$ cat src/rtl/flash_read_cache.sv
// Direct-mapped one-byte-per-line read cache in front of the SPI flash read controller.
// Hits return in two cycles; misses stretch the CPU via MRDY while the controller fetches the byte.
module flash_read_cache #(
  parameter int IDX_W   = 4,
  parameter int TIMEOUT = 1023
) (
  input  logic        clk,
  input  logic        i_RESET_N,
  input  logic        i_CS,
  input  logic [15:0] i_ADDRESS_BUS,
  input  logic        i_RW,
  input  logic        i_FLUSH,
  output logic [7:0]  o_DATA,
  output logic        o_MRDY,
  output logic        o_FLASH_CE,
  output logic [15:0] o_FLASH_ADDR,
  input  logic [7:0]  i_FLASH_DATA,
  input  logic        i_FLASH_READY,
  output logic        o_TIMEOUT
);

  localparam int LINES = 1 << IDX_W;
  localparam int TAG_W = 16 - IDX_W;
  localparam int CNT_W = $clog2(TIMEOUT + 1);
  localparam logic [CNT_W-1:0] TMAX = CNT_W'(TIMEOUT);

  typedef enum logic [2:0] {
    S_IDLE,
    S_LOOKUP,
    S_REQ,
    S_WAIT,
    S_FILL,
    S_DONE
  } state_t;

  state_t           r_state;
  logic [15:0]      r_addr;
  logic [7:0]       r_data [LINES];
  logic [TAG_W-1:0] r_tag  [LINES];
  logic [LINES-1:0] r_valid;
  logic             r_flush_pending;
  logic [CNT_W-1:0] r_timer;

  logic [IDX_W-1:0] w_idx;
  logic [TAG_W-1:0] w_tag;
  logic             w_hit;
  logic             w_timeout;

  assign w_idx     = r_addr[IDX_W-1:0];
  assign w_tag     = r_addr[15:IDX_W];
  assign w_hit     = r_valid[w_idx] && (r_tag[w_idx] == w_tag);
  assign w_timeout = (r_timer == TMAX);

  always_ff @(posedge clk) begin
    if (!i_RESET_N) begin
      r_state         <= S_IDLE;
      r_addr          <= '0;
      r_valid         <= '0;
      r_flush_pending <= 1'b0;
      r_timer         <= '0;
      o_DATA          <= 8'hFF;
      o_MRDY          <= 1'b1;
      o_FLASH_CE      <= 1'b0;
      o_FLASH_ADDR    <= '0;
      o_TIMEOUT       <= 1'b0;
    end else begin
      case (r_state)
        S_IDLE: begin
          if (i_CS) begin
            // Writes latch the address too, so DONE can tell when the access ends.
            r_addr  <= i_ADDRESS_BUS;
            r_state <= i_RW ? S_LOOKUP : S_DONE;
          end
        end

        S_LOOKUP: begin
          if (w_hit) begin
            o_DATA  <= r_data[w_idx];
            r_state <= S_DONE;
          end else begin
            o_MRDY       <= 1'b0;
            o_FLASH_CE   <= 1'b1;
            o_FLASH_ADDR <= r_addr;
            r_timer      <= '0;
            r_state      <= S_REQ;
          end
        end

        S_REQ, S_WAIT: begin
          if (i_FLUSH) r_flush_pending <= 1'b1;
          if (w_timeout) begin
            o_FLASH_CE      <= 1'b0;
            o_DATA          <= 8'hFF;
            o_TIMEOUT       <= 1'b1;
            o_MRDY          <= 1'b1;
            r_flush_pending <= 1'b0;
            r_state         <= S_DONE;
          end else begin
            r_timer <= r_timer + CNT_W'(1);
            if (r_state == S_REQ) begin
              if (!i_FLASH_READY) begin
                o_FLASH_CE <= 1'b0;
                r_state    <= S_WAIT;
              end
            end else if (i_FLASH_READY) begin
              o_DATA  <= i_FLASH_DATA;
              r_state <= S_FILL;
            end
          end
        end

        S_FILL: begin
          r_data[w_idx] <= o_DATA;
          r_tag[w_idx]  <= w_tag;
          if (!r_flush_pending) r_valid[w_idx] <= 1'b1;
          r_flush_pending <= 1'b0;
          o_MRDY          <= 1'b1;
          r_state         <= S_DONE;
        end

        S_DONE: begin
          if (!i_CS || (i_ADDRESS_BUS != r_addr)) r_state <= S_IDLE;
        end

        default: r_state <= S_IDLE;
      endcase

      // Placed last so a concurrent flush overrides the valid bit set by FILL.
      if (i_FLUSH) r_valid <= '0;
    end
  end

endmodule

$ cat config.mk
export PLATFORM = asap7
export DESIGN_NAME = flash_read_cache
export DESIGN_NICKNAME = d
export VERILOG_FILES = /design/src/rtl/flash_read_cache.sv
export SDC_FILE = /design/constraint.sdc
export NUM_CORES = 1
export LEC_CHECK = 0
export ABC_AREA = 1
export BUFFER_PORTS_ARGS = -buffer_cell BUFx2_ASAP7_75t_R
export CORE_AREA = 1.2 1.2 30.6 30.8
export CORNER = WC
export CTS_BUF_LIST = BUFx4_ASAP7_75t_R
export CTS_CLUSTER_SIZE = 12
export DETAILED_ROUTE_END_ITERATION = 10
export DIE_AREA = 0 0 31.8 32
export PLACE_DENSITY_LB_ADDON = 0.08
export RECOVER_POWER = 100
export SKIP_CTS_REPAIR_TIMING = 1
export SLEW_MARGIN = 20
export SYNTH_ARGS = -nofsm -noshare
export SYNTH_HDL_FRONTEND = slang
export SYNTH_SLANG_ARGS = --single-unit
$ cat constraint.sdc
# times in ps, capacitances in fF
create_clock -name clk -period 610 [get_ports clk]
set_clock_uncertainty 10 [all_clocks]
set_input_delay 122 -clock clk [delete_from_list [all_inputs] [get_ports clk]]
set_output_delay 122 -clock clk [all_outputs]
set_load 1 [all_outputs]
==> impl_metrics.csv, run 1 <==
group,metric,value,unit
outcome,outcome,"finished, violations left",
outcome,violations,"negative setup slack",
floorplan,die_width,31.8,µm
sta,setup_tns,-2637,ps
synthesis,synth_compound_area_frac,0.297,
sta,tightestPinTransition,263,ps
placed_design,gp_congestion,0.549,
critical_path,critPathKind,"flop to flop",
synthesis,yosysWarnings,1,
floorplan,ios,57,
cells_and_area,diodes,0,
clocking,numClockSinks,397,
route,routed_wl,7.81,mm
synthesis,synth_area,300,µm²
route,vias,20900,
synthesis,syn-num-nets,2463,
sta,hold_viol,0,
grt,grt_pass1_vias,19100,
floorplan,fp.dieH,32,µm
pwr,leakagePower,4.20,µW
synthesis,netlist-cell-type-count,30,
grt,grt_pass1_wl,11.5,mm
synthesis,synth_top_area_frac,0.386,
floorplan,die_area,1020,µm²
placed_design,dp_cells,2732,
floorplan,core,863,µm²
route,dr.pass1.iters,4,
clocking,clock_latency,157,ps
cells_and_area,layout.nets,2583,
sta,setup_ws,-88.8,ps
synthesis,synth.avg_cell_area,0.123,µm²
pwr,max-vdd-ir-drop,2210,µV
cells_and_area,syn_to_final_growth,9.52,%
clocking,clkSlewWorstSetupHoldPaths,26,ps
synthesis,synth_xor_area_frac,0.00909,
synthesis,synth_simple_gate_area_frac,0.218,
placed_design,port_buffers,56,
route,final_antenna_net_count,0,
synthesis,ys_seq_area_frac,0.386,
synthesis,synth_cells,2433,
critical_path,crit_chain,"BUFx12f, BUFx12f, BUFx12f, NAND2x1, AOI21x1, BUFx3, OAI21x1, NOR2x1, OAI21x1, NAND2x1, NOR3x1, NAND2x2, OAI21x1, BUFx3, NAND2x2, BUFx6f, OR2x2, AOI21x1",
cells_and_area,drive_above_1_share,0.285,
sta,rsz0062_at_grt,"yes",
synthesis,ys_top_cells_by_area,"DFFHQNx1 39%, NAND2x1 10%, OA21x2 8.1%",
cells_and_area,post-route-util,0.381,
grt,grtUsageTotal,0.0913,
synthesis,synth_comb_area_leader,"compound AO/OA/AOI/OAI gates",
route,post_drt_via_cell_ratio,7.27,
floorplan,rows,109,
clocking,cts_buffers,76,
synthesis,yosys.area.top_type,"DFFHQNx1",
synthesis,postSynth.asyncResetShare,0,
cells_and_area,instances_no_fill,2873,
synthesis,synthFlopType,"DFFHQNx1",
pwr,power,2690,µW
grt,grt_start_max_net_pins,41,
critical_path,required,727,ps
placed_design,place_ws,-120,ps
run,max_cap_viol_count,0,
critical_path,cpPeakStageDelay,118,ps
route,drt_first_iter_violations,368,
synthesis,synth-seq-cells,397,
critical_path,crit_slowest_cell,"DFFHQNx3",
sta,min_period,699,ps
clocking,cts_buffer_depth,3,
critical_path,crit_fanout,18,
sta,final-setup-viol-count,39,
critical_path,cp-start-kind,"flop",
critical_path,arrival,816,ps
route,drc,0,
placed_design,dp_hpwl,5.09,mm
worst_hold_path,hold_class,"input pin to flop",
sta,clock.fmax,1.43,GHz
synthesis,synth_fa_ha_area_frac,0,
sta,finalCritPeriodShare,1.15,
clocking,cts-root-buf,"BUFx4",
clocking,cts_tree,"built",
grt,grt_overflow_total,0,
sta,maxSlewViolCount,0,
route,wl_per_cell,2.72,µm
sta,relSlewSlack,0.178,
critical_path,end_kind,"flop",
floorplan,start_util,0.348,
clocking,cts_htree_levels,3,
pwr,powerDensity,8190,nW/µm²
## layout make-up
class / instances / area (µm²)
clock buffer: 113 / 11.5
inverter: 228 / 10.3
sequential: 397 / 116
fill: 4361 / 534
timing repair buffer: 253 / 24.6
multi-input combinational: 1597 / 158
tap: 273 / 7.96
clock inverter: 12 / 0.729
## cells by family after synthesis
family | after synthesis
compound gates | 855
buf+inv | 439
simple gates | 725
flops | 397
xor+xnor | 17
## sequential cells by signal, summed over array words and instances (netlist names), named ones only
name / cells
r_tag: 192
r_data: 128
o_FLASH_ADDR: 16
r_addr: 16
r_valid: 16
r_timer: 10
o_DATA: 8
r_state: 3
o_FLASH_CE: 1
o_MRDY: 1
o_TIMEOUT: 1
r_flush_pending: 1
## stage by stage
stage | hold slack (ps) | area (µm²)
5_1_grt | 6.71 | 329
6_report | 25.0 | 329
4_1_cts | -12.1 | 325
2_1_floorplan | 65.4 | 300
3_3_place_gp | 66.8 | 313
3_5_place_dp | 68.4 | 313
## critical path, delay by kind of cell, from the launching register on
kind            cells  cell delay (ps)
buf+inv             6              223
simple gates        7              172
compound gates      5              134
flops               1              118
## cells in the mapped netlist, types with 19 or more instances
| cell | n |
|---|---|
| DFFHQNx1 | 397 |
| NAND2x1 | 356 |
| AO21x1 | 260 |
| OA21x2 | 237 |
| INVx1 | 223 |
| NOR2x1 | 210 |
| AOI21x1 | 201 |
| BUFx2 | 158 |
| OAI21x1 | 126 |
| AND2x2 | 60 |
| BUFx3 | 35 |
| AND3x1 | 25 |
| OA211x2 | 19 |
| OR3x1 | 19 |
## placed cells by master, fill, tap and decap left out, types with 2 or more instances in the layout
| cell type | instances |
|---|---|
| NAND3x1 | 17 |
| NAND2x2 | 3 |
| AOI21x1 | 201 |
| INVx1 | 221 |
| INVx3 | 2 |
| BUFx10 | 2 |
| OA21x2 | 237 |
| BUFx3 | 38 |
| NOR2x1 | 208 |
| BUFx4 | 113 |
| OR4x1 | 16 |
| BUFx12f | 19 |
| AND4x1 | 4 |
| NAND2x1 | 353 |
| INVx2 | 14 |
| XOR2x2 | 4 |
| DFFHQNx3 | 3 |
| AO21x1 | 260 |
| XNOR2x2 | 13 |
| OA211x2 | 19 |
| BUFx2 | 168 |
| NOR2x2 | 2 |
| OR3x1 | 19 |
| BUFx6f | 21 |
| DFFHQNx1 | 393 |
| OR2x2 | 12 |
| AOI211x1 | 3 |
| OAI21x1 | 126 |
| AND2x2 | 60 |
| BUFx5 | 4 |
| AND3x1 | 25 |
| NOR3x1 | 5 |
| AOI22x1 | 8 |
## worst paths after layout
| kind | start | endpoint | slack, ps | depth (start not counted) |
|---|---|---|---|---|
| worst max-delay path | flop | r_timer[5] | -89 | 18 |
| worst min-delay path | i_FLASH_READY | r_state[1] | 25 | 4 |
| worst max register to register | flop | r_timer[5] | -89 | 18 |
| worst min register to register | r_valid[3] | r_valid[3] | 68 | 1 |
## where the power goes
group          switching, µW  internal, µW
sequential              91.8           841
combinational            688           576
clock                    231           261
## metal layers
metal,wire [µm],up-vias,global-route usage
M1,-,8137,-
M2,3630,11800,0.238
M3,3510,784,0.170
M4,516,131,0.0207
M5,153,0,0.0178
M6,0,0,0
M7,0,-,0
Note: power is estimated with default switching activity, not from simulation.
==> run 2: changes to the inputs <==
--- a/config.mk
+++ b/config.mk
@@ -7,14 +7,15 @@
 export LEC_CHECK = 0
 export ABC_AREA = 1
 export BUFFER_PORTS_ARGS = -buffer_cell BUFx2_ASAP7_75t_R
-export CORE_AREA = 1.2 1.2 30.6 30.8
+export CORE_AREA = 1.2 1.2 27.5 34.3
 export CORNER = WC
 export CTS_BUF_LIST = BUFx4_ASAP7_75t_R
 export CTS_CLUSTER_SIZE = 12
 export DETAILED_ROUTE_END_ITERATION = 10
-export DIE_AREA = 0 0 31.8 32
+export DIE_AREA = 0 0 28.7 35.5
 export PLACE_DENSITY_LB_ADDON = 0.08
 export RECOVER_POWER = 100
+export REMOVE_ABC_BUFFERS = 1
 export SKIP_CTS_REPAIR_TIMING = 1
 export SLEW_MARGIN = 20
 export SYNTH_ARGS = -nofsm -noshare
==> impl_metrics.csv, run 2 (synthesis results as in run 1) <==
group,metric,value,unit
pwr,powerDensity,8180,nW/µm²
sta,maxSlewViolCount,0,
sta,whs,26.3,ps
route,dr.pass1.iters,4,
sta,hold_viol,0,
sta,relSlewSlack,0.149,
clocking,cts_tree,"built",
clocking,cts_htree_levels,3,
sta,clock.fmax,1.45,GHz
sta,rsz0062_at_grt,"yes",
floorplan,core,864,µm²
cells_and_area,largestRegisters,"r_tag: 192 flops, r_data: 128 flops",
clocking,cts-root-buf,"BUFx4",
worst_hold_path,hold_class,"input pin to flop",
route,wl_per_cell,2.69,µm
sta,setup_ws,-78.0,ps
critical_path,cp-start-kind,"flop",
cells_and_area,drive_above_1_share,0.283,
critical_path,crit_fanout,24,
sta,tightestPinTransition,272,ps
pwr,max-vdd-ir-drop,2110,µV
cells_and_area,largest_reg_flops,192,
outcome,violations,"negative setup slack",
sta,finalCritPeriodShare,1.13,
grt,grt_start_max_net_pins,47,
floorplan,ios,57,
clocking,clkSlewWorstSetupHoldPaths,27,ps
floorplan,fp.dieH,35.5,µm
pwr,p_clk_frac,0.192,
grt,grt_pass1_wl,11.5,mm
grt,grt_overflow_total,0,
route,vias,20900,
sta,final-setup-viol-count,39,
pwr,leakagePower,4.13,µW
sta,min_period,688,ps
placed_design,gp_congestion,0.554,
outcome,outcome,"finished, violations left",
pwr,power.internal,1670,µW
cells_and_area,layout.nets,2571,
placed_design,place_ws,-102,ps
placed_design,place_area,313,µm²
critical_path,end_kind,"flop",
route,post_drt_via_cell_ratio,7.19,
placed_design,dp_hpwl,5.20,mm
pwr,switching_share,0.375,
cells_and_area,final_cell_mix,"393 x DFFHQNx1, 356 x NAND2x1, 260 x AO21x1, 237 x OA21x2, 220 x INVx1",
floorplan,die_area,1020,µm²
critical_path,critPathKind,"flop to flop",
cells_and_area,stdcell_area,328,µm²
clocking,numClockSinks,397,
cells_and_area,regMostFlops,"r_tag",
floorplan,rows,122,
route,routed_wl,7.81,mm
critical_path,arrival,805,ps
route,drt_first_iter_violations,290,
run,max_cap_viol_count,0,
grt,grtUsageTotal,0.0912,
route,final_antenna_net_count,0,
pwr,p_switching,1010,µW
cells_and_area,final_common_cell,"DFFHQNx1",
critical_path,reg2reg_to,"r_timer[7]",
floorplan,start_util,0.347,
critical_path,required,727,ps
grt,grt_pass1_vias,18800,
clocking,cts_buffer_depth,3,
clocking,cts_buffers,75,
floorplan,die_width,28.7,µm
critical_path,rrSetupSlack,-78,ps
cells_and_area,syn_to_final_growth,9.34,%
route,drc,0,
cells_and_area,diodes,0,
pwr,power_frac_seq,0.348,
pwr,power_frac_comb,0.459,
critical_path,endpoint,"r_timer[7]",
clocking,clock_latency,158,ps
placed_design,port_buffers,56,
critical_path,r2r_cells,17,
-- run 2: cell types whose count changed in the layout (fill, tap and decap cells not counted), sizes merged --
cell and delta:
BUF -1, CKINVDC +1, INV -1
-- run 2: power by group through the flow --
stage	clock [µW]	combinational (µW)	sequential, µW
5_1_grt	554	1310	943
6_report	517	1230	935
3_3_place_gp	0	1210	960
2_1_floorplan	0	983	1000
3_5_place_dp	0	1220	960
4_1_cts	527	1220	937
-- run 2: critical path, stage by stage, from the launching register on --
cell and delay, ps:
DFFHQNx3 114, BUFx12f 43, BUFx12f 37, BUFx4f 52, OAI21x1 28, NOR2x1 22, OAI21x1 22, AOI21x1 17
OAI21x1 23, NAND2x1 26, NOR2x1 24, NAND3x1 22, OAI21x1 51, BUFx3 45, NAND2x1 15, BUFx6f 33
OR2x2 37, AOI21x1 17
-- run 2: per-stage QoR --
step | TNS (ps) | utilization | cells | total power, µW
global placement | -2951 | 0.361 | 2752 | 2170
detailed placement | -3195 | 0.362 | 2754 | 2170
floorplan | -98385 | - | 2222 | 1990
CTS | -3423 | 0.377 | 2889 | 2680
global route | -3426 | 0.380 | 2905 | 2800
finish | -2537 | 0.380 | 2905 | 2690
-- run 2: worst min-delay path by stage --
stage | cells past startpoint | slack [ps] | end | startpoint
5_1_grt | 4 | 10 | r_state[1] | i_FLASH_READY
4_1_cts | 3 | -9 | r_state[1] | i_FLASH_READY
3_5_place_dp | 1 | 69 | r_valid[11] | r_valid[11]
6_report | 4 | 26 | r_state[1] | i_FLASH_READY
3_3_place_gp | 1 | 68 | r_valid[9] | r_valid[9]
2_1_floorplan | 1 | 65 | r_valid[3] | r_valid[3]
-- run 2: routing by layer --
metal,vias to the layer above,wire length (µm),track usage
M4,142,400,0.0168
M5,0,170,0.0185
M2,11900,3280,0.212
M1,8125,-,-
M6,0,0,0
M7,-,0,0
M3,757,3960,0.193
-- run 2: cell type report --
cell class / count / area (µm²)
Tap cell: 306 / 8.92
Sequential cell: 397 / 116
Clock buffer: 123 / 12.6
Timing Repair Buffer: 242 / 22.2
Multi-Input combinational cell: 1597 / 157
Inverter: 228 / 10.4
Fill cell: 4374 / 536
Clock inverter: 12 / 0.744
==> run 3: changes to the inputs <==
--- a/config.mk
+++ b/config.mk
@@ -7,6 +7,8 @@
 export LEC_CHECK = 0
 export ABC_AREA = 1
 export BUFFER_PORTS_ARGS = -buffer_cell BUFx2_ASAP7_75t_R
+export CELL_PAD_IN_SITES_DETAIL_PLACEMENT = 1
+export CELL_PAD_IN_SITES_GLOBAL_PLACEMENT = 1
 export CORE_AREA = 1.2 1.2 27.5 34.3
 export CORNER = WC
 export CTS_BUF_LIST = BUFx4_ASAP7_75t_R
@@ -17,7 +19,7 @@
 export RECOVER_POWER = 100
 export REMOVE_ABC_BUFFERS = 1
 export SKIP_CTS_REPAIR_TIMING = 1
-export SLEW_MARGIN = 20
+export SLEW_MARGIN = 40
 export SYNTH_ARGS = -nofsm -noshare
 export SYNTH_HDL_FRONTEND = slang
 export SYNTH_SLANG_ARGS = --single-unit
==> impl_metrics.csv, run 3 (synthesis results as in run 1) <==
group,metric,value,unit
critical_path,required,731,ps
cells_and_area,final_common_cell,"DFFHQNx1",
sta,hold_viol,0,
route,wl_m4,406,µm
critical_path,crit_buf_inv,5,
sta,finalCritPeriodShare,1.11,
floorplan,die_width,28.7,µm
floorplan,core,864,µm²
grt,grtUsageTotal,0.0973,
sta,min_period,677,ps
route,wl_per_cell,2.87,µm
floorplan,die_area,1020,µm²
critical_path,crit_chain,"BUFx12f, CKINVDCx10, BUFx3, AOI21x1, AOI21x1, NAND2x1, INVx1, NOR2x1, OAI21x1, NAND2x1, NAND2x1, NOR2x1, NAND2x1, OAI21x1, BUFx6f, NAND3x2, AOI21x1, NAND2x1",
route,post_drt_via_cell_ratio,7.22,
grt,grt_pass1_wl,12.2,mm
clocking,cts_buffer_depth,3,
route,final_antenna_net_count,0,
route,dr.max_layer_used,"M5",
grt,grt_pass1_vias,19900,
cells_and_area,regMostFlops,"r_tag",
critical_path,critPathKind,"flop to flop",
route,wl_m2,3.57,mm
critical_path,cp_top_family,"simple AND/OR/NAND/NOR gates",
route,wl_m3,4.23,mm
sta,maxSlewViolCount,0,
pwr,power_frac_comb,0.483,
sta,final-setup-viol-count,39,
worst_hold_path,whs_path_depth,5,
clocking,cts_htree_levels,3,
critical_path,end_kind,"flop",
cells_and_area,post-route-util,0.380,
critical_path,cp-start-kind,"flop",
sta,setup_ws,-66.7,ps
cells_and_area,layout.nets,2576,
clocking,cts-root-buf,"BUFx4",
grt,grt_start_max_net_pins,41,
cells_and_area,fillers,5196,
outcome,violations,"negative setup slack",
cells_and_area,largestRegisters,"r_tag: 192 flops, r_data: 128 flops",
floorplan,rows,122,
pwr,power_frac_seq,0.337,
sta,tightestPinTransition,312,ps
placed_design,gp_congestion,0.559,
critical_path,crit_top_cell,"NAND2x1",
grt,grt_overflow_total,0,
floorplan,ios,57,
clocking,cts_tree,"built",
cells_and_area,stdcell_area,329,µm²
cells_and_area,largest_reg_flops,192,
clocking,clkSlewWorstSetupHoldPaths,28,ps
outcome,outcome,"finished, violations left",
pwr,p_switching,1100,µW
cells_and_area,drive_above_1_share,0.286,
placed_design,place_ws,-95.8,ps
critical_path,crit_slowest_cell,"DFFHQNx3",
floorplan,start_util,0.347,
clocking,cts_buffers,76,
sta,relSlewSlack,0.0246,
sta,clock.fmax,1.48,GHz
cells_and_area,final_cell_mix,"393 x DFFHQNx1, 355 x NAND2x1, 260 x AO21x1, 237 x OA21x2, 219 x INVx1",
placed_design,place_area,313,µm²
clocking,clock_latency,158,ps
placed_design,port_buffers,56,
sta,rsz0062_at_grt,"yes",
cells_and_area,diodes,0,
worst_hold_path,hold_class,"input pin to flop",
pwr,max-vdd-ir-drop,2260,µV
sta,setup_tns,-2024,ps
placed_design,dp_hpwl,5.56,mm
critical_path,r2r_cells,18,
critical_path,cpPeakStageDelay,119,ps
clocking,numClockSinks,397,
pwr,power,2860,µW
floorplan,fp.dieH,35.5,µm
pwr,switching_share,0.386,
route,drc,0,
pwr,power.internal,1750,µW
critical_path,cp.depth,18,
route,routed_wl,8.37,mm
route,dr.pass1.iters,3,
critical_path,crit_fanout,13,
run,max_cap_viol_count,0,
route,drt_first_iter_violations,308,
cells_and_area,syn_to_final_growth,9.60,%
route,vias,21000,
pwr,p_clk_frac,0.180,
pwr,powerDensity,8680,nW/µm²
pwr,leakagePower,4.15,µW
critical_path,arrival,798,ps
## run 3: changes by cell type in the layout (fill, tap and decap cells not counted), sizes merged
cell and change:
INV +6, BUF +1
## run 3: cell type report
type / instances / area [µm²] / area share
repair buffers: 246 / 22.7 / 0.0692
clock inverters: 18 / 1.06 / 0.00324
flip-flops and latches: 397 / 116 / 0.352
multi-input cells: 1597 / 158 / 0.479
well taps: 306 / 8.92 / 0.0271
clock buffers: 120 / 12.2 / 0.0372
inverters: 228 / 10.5 / 0.0319
## run 3: path summary, 6_finish.rpt
kind                      to             from  slack (ps)
setup / recovery   o_DATA[0]             flop         -67
hold / removal     o_DATA[5]  i_FLASH_DATA[5]          26
setup reg to reg   o_DATA[0]             flop         -67
hold reg to reg   r_valid[3]       r_valid[3]          68
## run 3: through the flow
| stage | std cells | hold slack [ps] |
|---|---|---|
| floorplan | 2222 | 65.4 |
| global placement | 2751 | 67.3 |
| detailed placement | 2755 | 68.7 |
| CTS | 2893 | -7.46 |
| global route | 2912 | 4.50 |
| finish | 2912 | 25.9 |
## run 3: tightest hold or removal path: cells and delay by family
| kind | cells | cell delay, ps |
|---|---|---|
| compound gates | 1 | 18 |
| simple gates | 2 | 38 |
| buf+inv | 2 | 38 |
## run 3: power groups by stage
stage	Sequential, µW	Clock (µW)	Combinational (µW)
2_1_floorplan	1000	0	983
3_3_place_gp	986	0	1340
3_5_place_dp	985	0	1350
4_1_cts	963	525	1360
5_1_grt	971	554	1460
6_report	961	515	1380
## run 3: per-layer routing
metal,track usage,vias to the layer above
M7,0,-
M6,0,0
M5,0.0199,0
M4,0.0165,147
M3,0.208,624
M2,0.226,12100
M1,-,8136
